## src/rtl/seven_seg_pkg.sv

```systemverilog
// Shared seven-segment constants for the ALU display path.
// Segment codes are active-low, bit 6 = g ... bit 0 = a.
package seven_seg_pkg;

  localparam logic [6:0] SEG_0     = 7'b1000000;
  localparam logic [6:0] SEG_1     = 7'b1111001;
  localparam logic [6:0] SEG_2     = 7'b0100100;
  localparam logic [6:0] SEG_3     = 7'b0110000;
  localparam logic [6:0] SEG_4     = 7'b0011001;
  localparam logic [6:0] SEG_5     = 7'b0010010;
  localparam logic [6:0] SEG_6     = 7'b0000010;
  localparam logic [6:0] SEG_7     = 7'b1111000;
  localparam logic [6:0] SEG_8     = 7'b0000000;
  localparam logic [6:0] SEG_9     = 7'b0010000;
  localparam logic [6:0] SEG_BLANK = 7'b1111111;
  localparam logic [6:0] SEG_MINUS = 7'b0111111;

  localparam logic [3:0] SIGN_POS = 4'hF;
  localparam logic [3:0] SIGN_NEG = 4'hE;

  localparam logic [3:0] AN_THOU = 4'b0111;
  localparam logic [3:0] AN_HUND = 4'b1011;
  localparam logic [3:0] AN_TENS = 4'b1101;
  localparam logic [3:0] AN_ONES = 4'b1110;
  localparam logic [3:0] AN_NONE = 4'b1111;

  localparam logic [15:0] VALUE_RST = 16'hF000;

  typedef enum logic [1:0] {
    ST_SYNC,
    ST_SCAN,
    ST_LOST
  } scan_state_t;

  function automatic logic [6:0] bcd_to_seg(
    input logic [3:0] d
  );
    logic [6:0] s;
    s = SEG_BLANK;
    case (d)
      4'd0: s = SEG_0;
      4'd1: s = SEG_1;
      4'd2: s = SEG_2;
      4'd3: s = SEG_3;
      4'd4: s = SEG_4;
      4'd5: s = SEG_5;
      4'd6: s = SEG_6;
      4'd7: s = SEG_7;
      4'd8: s = SEG_8;
      4'd9: s = SEG_9;
      default: s = SEG_BLANK;
    endcase
    return s;
  endfunction

endpackage

```

## src/rtl/seven_seg_scan_decoder_seg_to_bcd.sv

```systemverilog
// Segment pattern to nibble lookup.
// Sign position maps blank/minus to F/E; digits map to BCD.
module seg_to_bcd
  import seven_seg_pkg::*;
(
  input  logic [6:0] seg,
  input  logic       is_sign_pos,
  output logic [3:0] nibble,
  output logic       legal
);

  // pattern decode; illegal codes fall back to F (sign) or 0
  always_comb begin
    nibble = 4'd0;
    legal  = 1'b0;
    if (is_sign_pos) begin
      nibble = SIGN_POS;
      case (seg)
        SEG_BLANK: legal = 1'b1;
        SEG_MINUS: begin
          nibble = SIGN_NEG;
          legal  = 1'b1;
        end
        default: legal = 1'b0;
      endcase
    end else begin
      legal = 1'b1;
      case (seg)
        SEG_0: nibble = 4'd0;
        SEG_1: nibble = 4'd1;
        SEG_2: nibble = 4'd2;
        SEG_3: nibble = 4'd3;
        SEG_4: nibble = 4'd4;
        SEG_5: nibble = 4'd5;
        SEG_6: nibble = 4'd6;
        SEG_7: nibble = 4'd7;
        SEG_8: nibble = 4'd8;
        SEG_9: nibble = 4'd9;
        default: begin
          nibble = 4'd0;
          legal  = 1'b0;
        end
      endcase
    end
  end

endmodule

```

## src/rtl/seven_seg_scan_decoder.sv

```systemverilog
// Rebuilds the signed BCD word shown on a scanned 4-digit display.
// Settles each digit, assembles frames, accepts after repeated matches.
module seven_seg_scan_decoder
  import seven_seg_pkg::*;
#(
  parameter int SETTLE_CYCLES  = 16,
  parameter int STABLE_FRAMES  = 3,
  parameter int TIMEOUT_CYCLES = 1048576
) (
  input  logic        clk,
  input  logic        reset,
  input  logic [6:0]  seg,
  input  logic [3:0]  anode,
  output logic [15:0] value,
  output logic        value_valid,
  output logic        update,
  output logic        decode_err,
  output logic        scan_lost
);

  localparam int SW = $clog2(SETTLE_CYCLES) + 1;
  localparam int TW = $clog2(TIMEOUT_CYCLES) + 1;
  localparam int MW = $clog2(STABLE_FRAMES + 1) + 1;

  localparam logic [SW-1:0] SETTLE_HIT =
    SW'(SETTLE_CYCLES - 2);
  localparam logic [SW-1:0] SETTLE_MAX =
    SW'(SETTLE_CYCLES - 1);
  localparam logic [TW-1:0] TMO_HIT =
    TW'(TIMEOUT_CYCLES - 1);
  localparam logic [MW-1:0] MATCH_SAT =
    MW'(STABLE_FRAMES);

  scan_state_t state, state_nx;

  logic [3:0]    anode_q;
  logic          an_valid;
  logic [1:0]    an_idx;
  logic          an_change;
  logic          stable;
  logic          sample;
  logic          tmo_hit;
  logic          frame_done;
  logic          accept;
  logic [SW-1:0] settle_cnt;
  logic [TW-1:0] tmo_cnt;
  logic [15:0]   frame_buf;
  logic [15:0]   prev_frame;
  logic [3:0]    seen;
  logic [MW-1:0] match_cnt;
  logic [MW-1:0] match_nx;
  logic [3:0]    nib;
  logic          legal;

  // anode must have exactly one active-low bit to be a digit slot
  always_comb begin
    an_valid = 1'b0;
    an_idx   = 2'd0;
    case (anode)
      AN_THOU: begin
        an_valid = 1'b1;
        an_idx   = 2'd3;
      end
      AN_HUND: begin
        an_valid = 1'b1;
        an_idx   = 2'd2;
      end
      AN_TENS: begin
        an_valid = 1'b1;
        an_idx   = 2'd1;
      end
      AN_ONES: begin
        an_valid = 1'b1;
        an_idx   = 2'd0;
      end
      default: begin
        an_valid = 1'b0;
        an_idx   = 2'd0;
      end
    endcase
  end

  seg_to_bcd u_dec (
    .seg         (seg),
    .is_sign_pos (an_idx == 2'd3),
    .nibble      (nib),
    .legal       (legal)
  );

  assign an_change  = (anode != anode_q);
  assign stable     = an_valid && !an_change;
  assign sample     = stable && (settle_cnt == SETTLE_HIT);
  assign tmo_hit    = !an_change && (tmo_cnt == TMO_HIT);
  assign frame_done = (state == ST_SCAN) && (seen == 4'hF);

  // streak of identical frames, saturating at the acceptance depth
  always_comb begin
    match_nx = MW'(1);
    if (frame_buf == prev_frame) begin
      if (match_cnt >= MATCH_SAT)
        match_nx = MATCH_SAT;
      else
        match_nx = match_cnt + 1'b1;
    end
  end

  assign accept = frame_done &&
                  (match_nx == MATCH_SAT) &&
                  (frame_buf != value);

  // settle and activity-timeout counters
  always_ff @(posedge clk) begin
    if (reset) begin
      anode_q    <= AN_NONE;
      settle_cnt <= '0;
      tmo_cnt    <= '0;
    end else begin
      anode_q <= anode;
      if (!stable)
        settle_cnt <= '0;
      else if (settle_cnt != SETTLE_MAX)
        settle_cnt <= settle_cnt + 1'b1;
      if (an_change)
        tmo_cnt <= '0;
      else if (tmo_cnt != TMO_HIT)
        tmo_cnt <= tmo_cnt + 1'b1;
    end
  end

  // scan state register
  always_ff @(posedge clk) begin
    if (reset)
      state <= ST_SYNC;
    else
      state <= state_nx;
  end

  // next state; an anode change beats a timeout
  always_comb begin
    state_nx = state;
    unique case (state)
      ST_SYNC: begin
        if (tmo_hit)
          state_nx = ST_LOST;
        else if (anode == AN_THOU)
          state_nx = ST_SCAN;
      end
      ST_SCAN: begin
        if (tmo_hit)
          state_nx = ST_LOST;
      end
      ST_LOST: begin
        if (an_change)
          state_nx = ST_SYNC;
      end
      default: state_nx = ST_SYNC;
    endcase
  end

  // frame assembly, frame matching and output registers
  always_ff @(posedge clk) begin
    if (reset) begin
      frame_buf   <= '0;
      prev_frame  <= '0;
      seen        <= '0;
      match_cnt   <= '0;
      value       <= VALUE_RST;
      value_valid <= 1'b0;
      update      <= 1'b0;
      decode_err  <= 1'b0;
      scan_lost   <= 1'b0;
    end else begin
      update <= 1'b0;
      if ((state == ST_SCAN) && sample) begin
        frame_buf[{an_idx, 2'b00} +: 4] <= nib;
        seen[an_idx] <= 1'b1;
        if (!legal)
          decode_err <= 1'b1;
      end
      if (frame_done) begin
        prev_frame <= frame_buf;
        match_cnt  <= match_nx;
        seen       <= '0;
      end
      if (accept) begin
        value       <= frame_buf;
        update      <= 1'b1;
        value_valid <= 1'b1;
      end
      if ((state != ST_LOST) && tmo_hit) begin
        scan_lost <= 1'b1;
        seen      <= '0;
      end
      if ((state == ST_LOST) && an_change) begin
        scan_lost <= 1'b0;
        match_cnt <= '0;
        seen      <= '0;
      end
    end
  end

endmodule

```

## config.mk

```make
export PLATFORM = ihp-sg13g2
export DESIGN_NAME = seven_seg_scan_decoder
export DESIGN_NICKNAME = d
export VERILOG_FILES = /design/src/rtl/seven_seg_pkg.sv /design/src/rtl/seven_seg_scan_decoder_seg_to_bcd.sv /design/src/rtl/seven_seg_scan_decoder.sv
export SDC_FILE = /design/constraint.sdc
export NUM_CORES = 1
export LEC_CHECK = 0
export BUFFER_PORTS_ARGS = -buffer_cell sg13g2_buf_2
export CAP_MARGIN = 20
export CELL_PAD_IN_SITES_DETAIL_PLACEMENT = 1
export CELL_PAD_IN_SITES_GLOBAL_PLACEMENT = 2
export CORE_MARGIN = 25
export CORE_UTILIZATION = 38
export DETAILED_ROUTE_END_ITERATION = 7
export GPL_ROUTABILITY_DRIVEN = 0
export PLACE_DENSITY_LB_ADDON = 0.1
export SYNTH_ARGS = -nofsm -noshare
export SYNTH_HDL_FRONTEND = slang
export SYNTH_HIERARCHICAL = 1
export SYNTH_SLANG_ARGS = --single-unit
```

## constraint.sdc

```tcl
create_clock -name clk -period 1.25 [get_ports clk]
set_input_delay 0.0625 -clock clk [delete_from_list [all_inputs] [get_ports clk]]
set_output_delay 0.0625 -clock clk [all_outputs]
set_load 0.005 [all_outputs]
```

=== Word level (Yosys, flattened, before mapping) ===
Cells that the tools add are included.

* Flip-flop bits (word level): 91
* Output and inout port bits: 20
* Logic and storage cells: 97
* Input bits: 13

* $lt $le $gt $ge: 3
* Bitwise gates (word level): 3
* Add/sub/neg operators: 4
* Reduce and logical (&&, ||, !) cells: 22
* Multiplexer cells: 19
* Equal/unequal tests: 31
* Shifts and indexed selects: 2

{| class="wikitable"
|+ Operators by type and width
! kind !! count
|-
| $pmux 4 s9 || 1
|-
| $eq 7x7->1 const B || 4
|-
| $add 21x1->21 const B || 1
|-
| $eq 21x20->1 const B || 1
|-
| $eq 7x5->1 const B || 3
|-
| $eq 7x6->1 const B || 3
|-
| $ne 21x20->1 const B || 1
|-
| $bwmux 16 || 1
|-
| $eq 16x16->1 || 1
|-
| $eq 4x4->1 const B || 4
|-
| $ne 16x16->1 || 1
|-
| $shift 4x6->16 const A || 1
|-
| $shiftx 4x6->16 || 1
|-
| $pmux 2 s3 || 2
|-
| $logic_and 1x1->1 || 10
|-
| $reduce_or 10->1 || 1
|-
| $mux 2 || 4
|-
| $reduce_or 2->1 || 4
|-
| $reduce_or 4->1 || 2
|-
| $eq 7x2->1 const B || 1
|-
| $logic_not 7->1 || 1
|-
| $mux 1 || 7
|-
| $mux 3 || 2
|-
| $ne 2x2->1 const B || 3
|-
| 22 further kinds || 24
|}

=== Logic depth before layout (Yosys ltp) ===
Gate-level depths: netlist of the first run.

* Depth after elaboration: 7
* Mapped depth: 9
* Mapped depth without buffers: 8

=== Modules after synthesis ===
Netlist of the first run, hierarchy kept.

{| class="wikitable"
|+ By module, submodules not included
! module !! sequential area each (µm²) !! cells each !! area each (µm²) !! times used
|-
| seven_seg_scan_decoder || 4409.0 || 489 || 8520.4 || 1
|-
| seg_to_bcd || 0.0 || 36 || 373.7 || 1
|}

=== Worst setup path after synthesis of the first run ===
OpenSTA, ideal clock, no wires.

* Path type: register to register
* Start point: reg frame_buf[6]
* End point: reg value[10]
* Setup slack: -53 ps
* Period minus slack after synthesis: 1303 ps
* Buffers on the path: 2
* Required time: 1128 ps
* Data arrival time: 1181 ps
* Library setup time: 122 ps
* Stages on the path, launching flop included: 8
* Cell sequence: dfrbpq_1 -> xor2_1 -> nor4_2 -> nand4_1 -> nor4_2 -> buf_8 -> buf_16 -> mux2_1

* Cells in the longest elaborated chain, start to end: 5
* Elaborated cells on any way between the ends: 6
* Classes of those cells: 3 x eq/ne; 1 x mux; 2 x reduce/logical

{| class="wikitable"
|+ RTL lines
! element !! line !! RTL
|-
| from (decl) || seven_seg_scan_decoder.sv:47 || <nowiki>logic [15:0] frame_buf;</nowiki>
|-
| from (signal, indexed assignment) || seven_seg_scan_decoder.sv:175 || <nowiki>frame_buf[{an_idx, 2'b00} +: 4] <= nib;</nowiki>
|-
| $eq 16x16->1 || seven_seg_scan_decoder.sv:99 || <nowiki>if (frame_buf == prev_frame) begin</nowiki>
|-
| $mux 3 || seven_seg_scan_decoder.sv:99 ||
|-
| $eq 3x2->1 || seven_seg_scan_decoder.sv:108 || <nowiki>(match_nx == MATCH_SAT) &&</nowiki>
|-
| $logic_and 1x1->1 || seven_seg_scan_decoder.sv:107 || <nowiki>assign accept = frame_done &&</nowiki>
|-
| $logic_and 1x1->1 (*) || seven_seg_scan_decoder.sv:108 ||
|-
| to (signal assigned) || seven_seg_scan_decoder.sv:186 || <nowiki>value <= frame_buf;</nowiki>
|-
| to (decl) || seven_seg_scan_decoder.sv:14 || <nowiki>output logic [15:0] value,</nowiki>
|}

Mark *: on every way between the ends. The rest lies on a longest branch, timed or not.
A chain may end at the register's enable or synchronous reset.

=== Worst setup path after layout of the first run ===
* Start point: reg frame_buf[14]
* End point: reg value[3]

The elaborated chain is that of the path after synthesis.

==> results_dict.tcl, run 1 <==
set metrics [dict create \
    status "finished, violations left" \
    violations "max-fanout violations, negative setup slack" \
    holdCritPathClass "input pin to register" \
    end_kind "register" \
    cp_data_required_time_ps 1430 \
    grt_pass1_vias 4438 \
    period_share_pct 105 \
    tritoncts "done" \
    worstSetupPathType "register to register" \
    avgRoutedWirePerCell_microns 24.0 \
    drv_fanout 1 \
    dp_hpwl_microns 14400 \
    cts_buffers 17 \
    slew_viol_final 0 \
    clockBufferDepth 2 \
    syn2layout_area_growth_pct 32.9 \
    drtAntennaViolNets 0 \
    nWellTaps 0 \
    synth_area_per_cell_sq_um 16.9 \
    powerDensity_nw_per_um2 594 \
    worst_pin_slew_ps 311 \
    rsz0062_at_grt "true" \
    portBuffers 32 \
    fin_crit_ps 1320 \
    firstDrtPassIters 4 \
    num_vias 4098 \
    yosysWarnings 4 \
    holdPathEnd "decode_err" \
    relSlewSlack_pct 87.6 \
    hold_depth 4 \
    drive_gt1_share_pct 18.6 \
    fp-row-count 40 \
    synthFlopType "dfrbpq_1" \
    arrival_ps 1500 \
    maxCapViolations 0 \
    detail_route.wirelength_microns 18600 \
    skew_ps 16.9 \
    final_net_count 774 \
    critPathMaxFanout 7 \
    reg2reg_from "frame_buf[14]" \
    synth_area_sq_um 8890 \
    syn_inst 525 \
    die_x_microns 203 \
    antenna_found_initial 0 \
    core_area_sq_um 23000 \
    worstHoldStart "anode[0]" \
    rr_worst_depth 9 \
    dieArea_sq_um 41200 \
    setup_slack_ps -68.0 \
    drc 0 \
    layout.cells.non_filler 773 \
    htreeDepth 4 \
    critical_path.cell_chain "buf_1 > xnor2_1 > nand4_1 > nor4_2 > buf_2 > nor4_2 > buf_2 > buf_8 > mux2_2" \
    die_h_microns 203 \
    track_usage_pct 6.15 \
    fillers 1560 \
    leakagePower_uw 0.701 \
    synth-seq-area-share_pct 49.6 \
    ys_ff_latch 90 \
    n_antenna_cell 0 \
    clock_sinks 90 \
    io_pins 33 \
    slowest_delay_ps 180 \
    hold_violations 0 \
    rrSetupSlack_ps -70 \
    clk_pin_slew_worst_paths_ps 30 \
    drt-initial-drc-count 154 \
    grt_max_degree 17 \
    clkLatencyLatePin_ps 310 \
    slowest_stage "dfrbpq_1" \
    start_util_pct 38.7 \
    dp_cells 715 \
    grt_overflow 0 \
    r2r_end "value[3]" \
    grt_pass1_wl_microns 29300 \
    vias_per_cell 5.30 \
    yosys.cell_types.count 32 \
    final.setup.tns_ps -882 \
    setup_viol 16 \
    fmax_ghz 0.759 \
    ir_drop_uv 10700 \
    cts_root_buffer "buf_8" \
    crit_path_start_kind "register" \
]
cell type report:
cell class / instances / area [sq um] / share of cell area (%)
clock buffer: 25 / 807 / 6.83
clock inverter: 6 / 32.7 / 0.276
tie: 90 / 653 / 5.53
timing repair buffer: 157 / 1580 / 13.4
inverter: 23 / 125 / 1.06
multi-input combinational: 382 / 4170 / 35.3
sequential: 90 / 4440 / 37.6
critical path: cells and delay by family, from the launching register on:
family / cells / cell delay [ps]
buffers and inverters: 4 / 400
multiplexers: 1 / 140
AND/OR/NAND/NOR: 3 / 360
XOR/XNOR: 1 / 120
flip-flops: 1 / 180
kinds of logic after synthesis:
family | after synthesis | share of synthesized area (%)
buffers and inverters | 52 | 4.69
AOI/OAI and AO/OA | 78 | 8.14
other | 1 | 0.0816
muxes | 29 | 6.00
xor gates and xnor gates | 45 | 7.34
and+or+nand+nor | 230 | 24.2
DFF | 90 | 49.6
through the flow:
step                      setup slack (ps)  area (sq um)  hold WS (ps)  utilization [%]  power, uW
after floorplan                      -49.6          9550           189                -       4030
after global placement                -125         10400           278             45.0       4080
after detailed placement              -155         10400           279             45.0       4090
after CTS                            -62.2         11500          3.27             49.9       7080
after global routing                  -156         11800           154             51.4       7220
final                                -68.0         11800           142             51.4       7020
Yosys cell counts, drive strengths merged, types with 16 or more instances:
cell	number	area, sq um
mux2	29	533
nand2	59	428
nor2b	25	227
buf	29	292
a21oi	50	454
xnor2	26	377
nor2	30	221
dfrbpq	90	4410
or2	19	172
nor3	16	145
xor2	19	276
o21ai	23	209
inv	23	125
placed cells by master, fill, tap and decap left out, types with 6 or more instances in the layout:
cell,synthesis,final
tiehi,1,90
nand3_1,12,12
nor3_1,16,13
buf_16,1,16
dfrbpq_1,90,71
nand2b_1,8,6
mux2_1,25,25
o21ai_1,23,23
buf_1,12,85
xnor2_1,26,26
nand2_1,59,56
nor4_2,9,12
inv_1,23,29
dfrbpq_2,0,19
or3_1,7,7
a21oi_2,0,6
nand4_1,15,15
and2_1,15,15
nor2_1,29,28
xor2_1,19,19
or2_1,19,19
a21oi_1,50,44
buf_2,15,52
buf_8,1,16
nor2b_1,25,25
buf_4,0,8
sequential cells by signal (all words and copies together), names as in the netlist:
signal,count
match_cnt,2
anode_q,4
state,2
value_valid,1
seen,4
scan_lost,1
value,16
tmo_cnt,21
update,1
prev_frame,16
frame_buf,16
decode_err,1
settle_cnt,5
routing by layer:
| layer | part of all wire [%] | wire (microns) | track usage (%) |
|---|---|---|---|
| Metal2 | 59 | 10900 | 15.8 |
| Metal4 | 0.36 | 66 | 0 |
| Metal5 | 0 | 0 | 0 |
| Metal3 | 41 | 7630 | 9.50 |
power breakdown:
part           internal [uW]  switching (uW)
clock network           2000             949
logic                   61.2             127
registers               3880            2.74
total                   5950            1080
how the worst max path moves through the flow:
stage / startpoint / endpoint / slack [ps] / cells after the start
after floorplan: frame_buf[10] / value[10] / -50 / 7
after global placement: frame_buf[4] / value[2] / -130 / 8
after detailed placement: prev_frame[11] / value[2] / -150 / 6
after CTS: frame_buf[15] / value[1] / -60 / 9
after global routing: prev_frame[11] / value[2] / -160 / 7
final: frame_buf[14] / value[3] / -70 / 9
repair_timing:
item	CTS	global route
setup buffers	5	19
hold buffers	4	1
endpoints found under the setup margin	30	66
pin swaps	14	29
cloned	0	0
hold endpoints to repair	7	1
resized for setup	24	46
Note: power is estimated with default switching activity, not from simulation.
==> run 2, diff against run 1 <==
Settings changed: CELL_PAD_IN_SITES_GLOBAL_PLACEMENT 2 to 1, CORE_UTILIZATION 38 to 45.
==> results_dict.tcl, run 2 (synthesis gave the netlist of run 1 again) <==
set metrics [dict create \
    status "finished, violations left" \
    violations "max-fanout violations, negative setup slack" \
    grt_max_degree 17 \
    final_common_cell "buf_1" \
    holdPathEnd "seen[3]" \
    rrSetupSlack_ps -160 \
    syn2layout_area_growth_pct 31.9 \
    grt_pass1_vias 4301 \
    clk_pin_slew_worst_paths_ps 30 \
    finalPower_uw 7040 \
    nWellTaps 0 \
    cts_root_buffer "buf_8" \
    holdCritPathClass "input pin to register" \
    regMostFlops "tmo_cnt" \
    fp-row-count 36 \
    dp_cells 723 \
    detail_route.wirelength_microns 19300 \
    skew_ps 6.94 \
    end_kind "register" \
    drt-initial-drc-count 265 \
    track_usage_pct 7.03 \
    critPathMaxFanout 8 \
    die_x_microns 191 \
    grt_pass1_wl_microns 29100 \
    hold_depth 4 \
    layout.cells.non_filler 784 \
    final.setup.tns_ps -2090 \
    clock_sinks 90 \
    avgRoutedWirePerCell_microns 24.6 \
    antenna_found_initial 0 \
    wl_metal4_microns 698 \
    ir_drop_uv 9050 \
    setup_viol 24 \
    drive_gt1_share_pct 17.1 \
    die_h_microns 191 \
    fmax_ghz 0.711 \
    tritoncts "done" \
    core_area_sq_um 19000 \
    cp_data_required_time_ps 1430 \
    vias_per_cell 5.57 \
    setup_slack_ps -157 \
    io_pins 33 \
    cts_buffers 17 \
    final_area_sq_um 11700 \
    worst_pin_slew_ps 233 \
    num_vias 4368 \
    leakagePower_uw 0.441 \
    largest_reg_flops 21 \
    place_area_sq_um 10400 \
    dieArea_sq_um 36300 \
    metal2_length_microns 11500 \
    relSlewSlack_pct 90.7 \
    wl_metal3_microns 7050 \
    drv_fanout 1 \
    maxCapViolations 0 \
    drtAntennaViolNets 0 \
    worstHoldStart "reset" \
    worstSetupPathType "register to register" \
    rr_worst_depth 7 \
    arrival_ps 1590 \
    hold_violations 0 \
    clkLatencyLatePin_ps 300 \
    final_net_count 784 \
    portBuffers 32 \
    firstDrtPassIters 4 \
    n_antenna_cell 0 \
    r2r_end "value[2]" \
    reg2reg_from "prev_frame[15]" \
    clockBufferDepth 2 \
    slew_viol_final 0 \
    crit_path_start_kind "register" \
    htreeDepth 4 \
    grt_overflow 0 \
    period_share_pct 113 \
    dp_hpwl_microns 13800 \
    start_util_pct 46.8 \
    fin_crit_ps 1410 \
    final_cell_mix "buf_1, tiehi, dfrbpq_1, nand2_1, buf_2" \
    rsz0062_at_grt "true" \
    drc 0 \
    powerDensity_nw_per_um2 600 \
]
[run 2: where the power goes]
part / switching, uW / total [uW] / internal [uW]
clock network: 935 / 2940 / 2010
registers: 3.08 / 3880 / 3880
logic: 140 / 215 / 75.2
total: 1080 / 7040 / 5970
[run 2: worst max-delay path, stage by stage (launching register included)]
cell and delay (ps):
dfrbpq_2 180, xor2_1 110, nor4_2 190, nand4_1 180, nor4_2 230, buf_2 140, buf_8 90, mux2_2 170
[run 2: final cells by class]
type | count | area [sq um]
Fill cell | 1252 | 7280
Sequential cell | 90 | 4440
Multi-Input combinational cell | 382 | 4170
Timing Repair Buffer | 167 | 1490
Clock buffer | 26 | 815
Tie cell | 90 | 653
Inverter | 23 | 125
Clock inverter | 6 | 32.7
[run 2: per-stage QoR]
| step | hold WS [ps] | setup WS, ps | utilization, % |
|---|---|---|---|
| finish | 96.8 | -157 | 61.7 |
| detailed placement | 275 | -170 | 54.6 |
| floorplan | 189 | -49.6 | - |
| CTS | 61.4 | -102 | 59.8 |
| global placement | 273 | -108 | 54.6 |
| global route | 96.7 | -211 | 61.7 |
[run 2: what timing repair did]
action	4_1_cts	5_1_grt
pin swaps	7	26
endpoints found under the setup margin	26	66
cloned	0	0
hold buffers	6	0
hold endpoints to repair	4	0
resized for setup	4	43
setup buffers	3	24
[run 2: worst max-delay path by stage]
stage | start | to | slack, ps | cells past startpoint
floorplan | frame_buf[10] | value[10] | -50 | 7
global placement | prev_frame[8] | value[2] | -110 | 6
detailed placement | prev_frame[8] | value[2] | -170 | 6
CTS | frame_buf[8] | value[2] | -100 | 6
global route | prev_frame[9] | value[2] | -210 | 7
finish | prev_frame[15] | value[2] | -160 | 7
[run 2: routing by layer]
layer / vias to the layer above / global-route usage [%] / share of wire (%)
Metal5: - / 0 / 0
Metal1: 2268 / - / -
Metal2: 1996 / 20.1 / 60
Metal4: 0 / 0 / 3.6
Metal3: 104 / 9.23 / 37
==> run 3, diff against run 2 <==
Settings changed: BUFFER_PORTS_ARGS -buffer_cell sg13g2_buf_2 to -buffer_cell sg13g2_buf_4.
==> results_dict.tcl, run 3 (synthesis gave the netlist of run 1 again) <==
set metrics [dict create \
    fp-row-count 36 \
    largest_reg_flops 21 \
    n_antenna_cell 0 \
    core_area_sq_um 19000 \
    arrival_ps 1510 \
    grt_max_degree 17 \
    rsz0062_at_grt "true" \
    clk_pin_slew_worst_paths_ps 30 \
    dp_cells 723 \
    violations "max-fanout violations, negative setup slack" \
    dp_hpwl_microns 14000 \
    critPathMaxFanout 6 \
    holdCritPathClass "input pin to register" \
    grt_pass1_vias 4455 \
    timing.hold.ws_ps 127 \
    track_usage_pct 7.12 \
    final_area_sq_um 12200 \
    crit_path_start_kind "register" \
    clockBufferDepth 2 \
    clkLatencyLatePin_ps 300 \
    nWellTaps 0 \
    worst_pin_slew_ps 235 \
    crit_top_cell "nor4_2" \
    period_share_pct 106 \
    tritoncts "done" \
    end_kind "register" \
    die_x_microns 191 \
    start_util_pct 46.8 \
    maxCapViolations 0 \
    clock_sinks 90 \
    grt_overflow 0 \
    portBuffers 32 \
    drt-initial-drc-count 228 \
    avgRoutedWirePerCell_microns 24.8 \
    fin_crit_ps 1330 \
    die_h_microns 191 \
    io_pins 33 \
    cts_buffers 17 \
    relSlewSlack_pct 90.6 \
    wl_metal3_microns 7180 \
    firstDrtPassIters 4 \
    critical_path.cell_chain "buf_1 > xor2_1 > nor4_2 > nand4_1 > nor4_2 > buf_8 > buf_16 > mux2_2" \
    vias_per_cell 5.45 \
    final_net_count 793 \
    skew_ps 6.67 \
    setup_slack_ps -77.5 \
    final_common_cell "buf_1" \
    setup_viol 23 \
    cts_root_buffer "buf_8" \
    slew_viol_final 0 \
    place_area_sq_um 10700 \
    dieArea_sq_um 36300 \
    num_vias 4318 \
    status "finished, violations left" \
    drtAntennaViolNets 0 \
    layout.cells.non_filler 793 \
    regMostFlops "tmo_cnt" \
    hold_violations 0 \
    drv_fanout 1 \
    slowest_delay_ps 190 \
    antenna_found_initial 0 \
    slowest_stage "dfrbpq_2" \
    post-route-util_pct 64.0 \
    wl_metal4_microns 743 \
    htreeDepth 4 \
    drive_gt1_share_pct 19.0 \
    detail_route.wirelength_microns 19700 \
    grt_pass1_wl_microns 29400 \
    cp_data_required_time_ps 1430 \
    fmax_ghz 0.753 \
    worstSetupPathType "register to register" \
    ir_drop_uv 16500 \
    drc 0 \
    powerDensity_nw_per_um2 580 \
    metal2_length_microns 11800 \
    final_cell_mix "buf_1, tiehi, dfrbpq_1, nand2_1, a21oi_1" \
    syn2layout_area_growth_pct 36.7 \
    fillers 1261 \
    leakagePower_uw 0.420 \
]
[run 3: changes by cell type in the layout (fill, tap and decap cells not counted), moves of 2 or more]
cell / previous run / this run
buf_1: 101 / 104
buf_16: 16 / 18
buf_2: 57 / 27
buf_4: 8 / 37
buf_8: 5 / 11
dfrbpq_1: 74 / 70
dfrbpq_2: 16 / 20
nor2_1: 28 / 23
nor2_2: 2 / 7
[run 3: what timing repair did]
action	CTS	global route
endpoints found under the setup margin	31	70
hold buffers	5	0
gates resized for setup	20	44
endpoints found under the hold margin	4	0
setup buffers	11	23
pin swaps	11	43
gates cloned	0	0
[run 3: layout make-up]
cell class	count	area [sq um]	area share, %
timing repair buffer	176	1880	15.5
sequential	90	4450	36.6
tie	90	653	5.37
inverter	23	125	1.03
multi-input combinational	382	4210	34.6
clock buffer	26	815	6.70
clock inverter	6	32.7	0.269
[run 3: stage by stage]
step,setup TNS [ps],setup WS (ps),power (uW)
6_report,-1130,-77.5,7050
3_5_place_dp,-2790,-183,4100
3_3_place_gp,-1230,-103,4100
5_1_grt,-3960,-136,7240
2_1_floorplan,-498,-49.6,4030
4_1_cts,-1130,-88.1,7070
[run 3: metal layers]
metal | up-vias | GRT usage (%) | share of wire, %
Metal5 | - | 0 | 0
Metal4 | 0 | 0.123 | 3.8
Metal3 | 68 | 9.73 | 36
Metal2 | 1967 | 19.8 | 60
Metal1 | 2283 | - | -
[run 3: critical path, delay by kind of cell (launching register included)]
kind                      cells  cell delay [ps]
DFF                           1              190
and+or+nand+nor               3              460
buffers and inverters         3              280
muxes                         1              160
xor gates and xnor gates      1              110
[run 3: final timing paths]
check | startpoint | endpoint | slack, ps | cells after the start
setup / recovery | frame_buf[6] | value[0] | -80 | 8
hold / removal | anode[1] | seen[1] | 130 | 5
setup reg to reg | frame_buf[6] | value[0] | -80 | 8
hold reg to reg | match_cnt[0] | match_cnt[0] | 290 | 1
[run 3: where the power goes]
group	total (uW)	internal, uW	switching (uW)
Sequential	3880	3880	3.05
Combinational	216	77.3	139
Clock	2950	2010	942
Total	7050	5970	1080
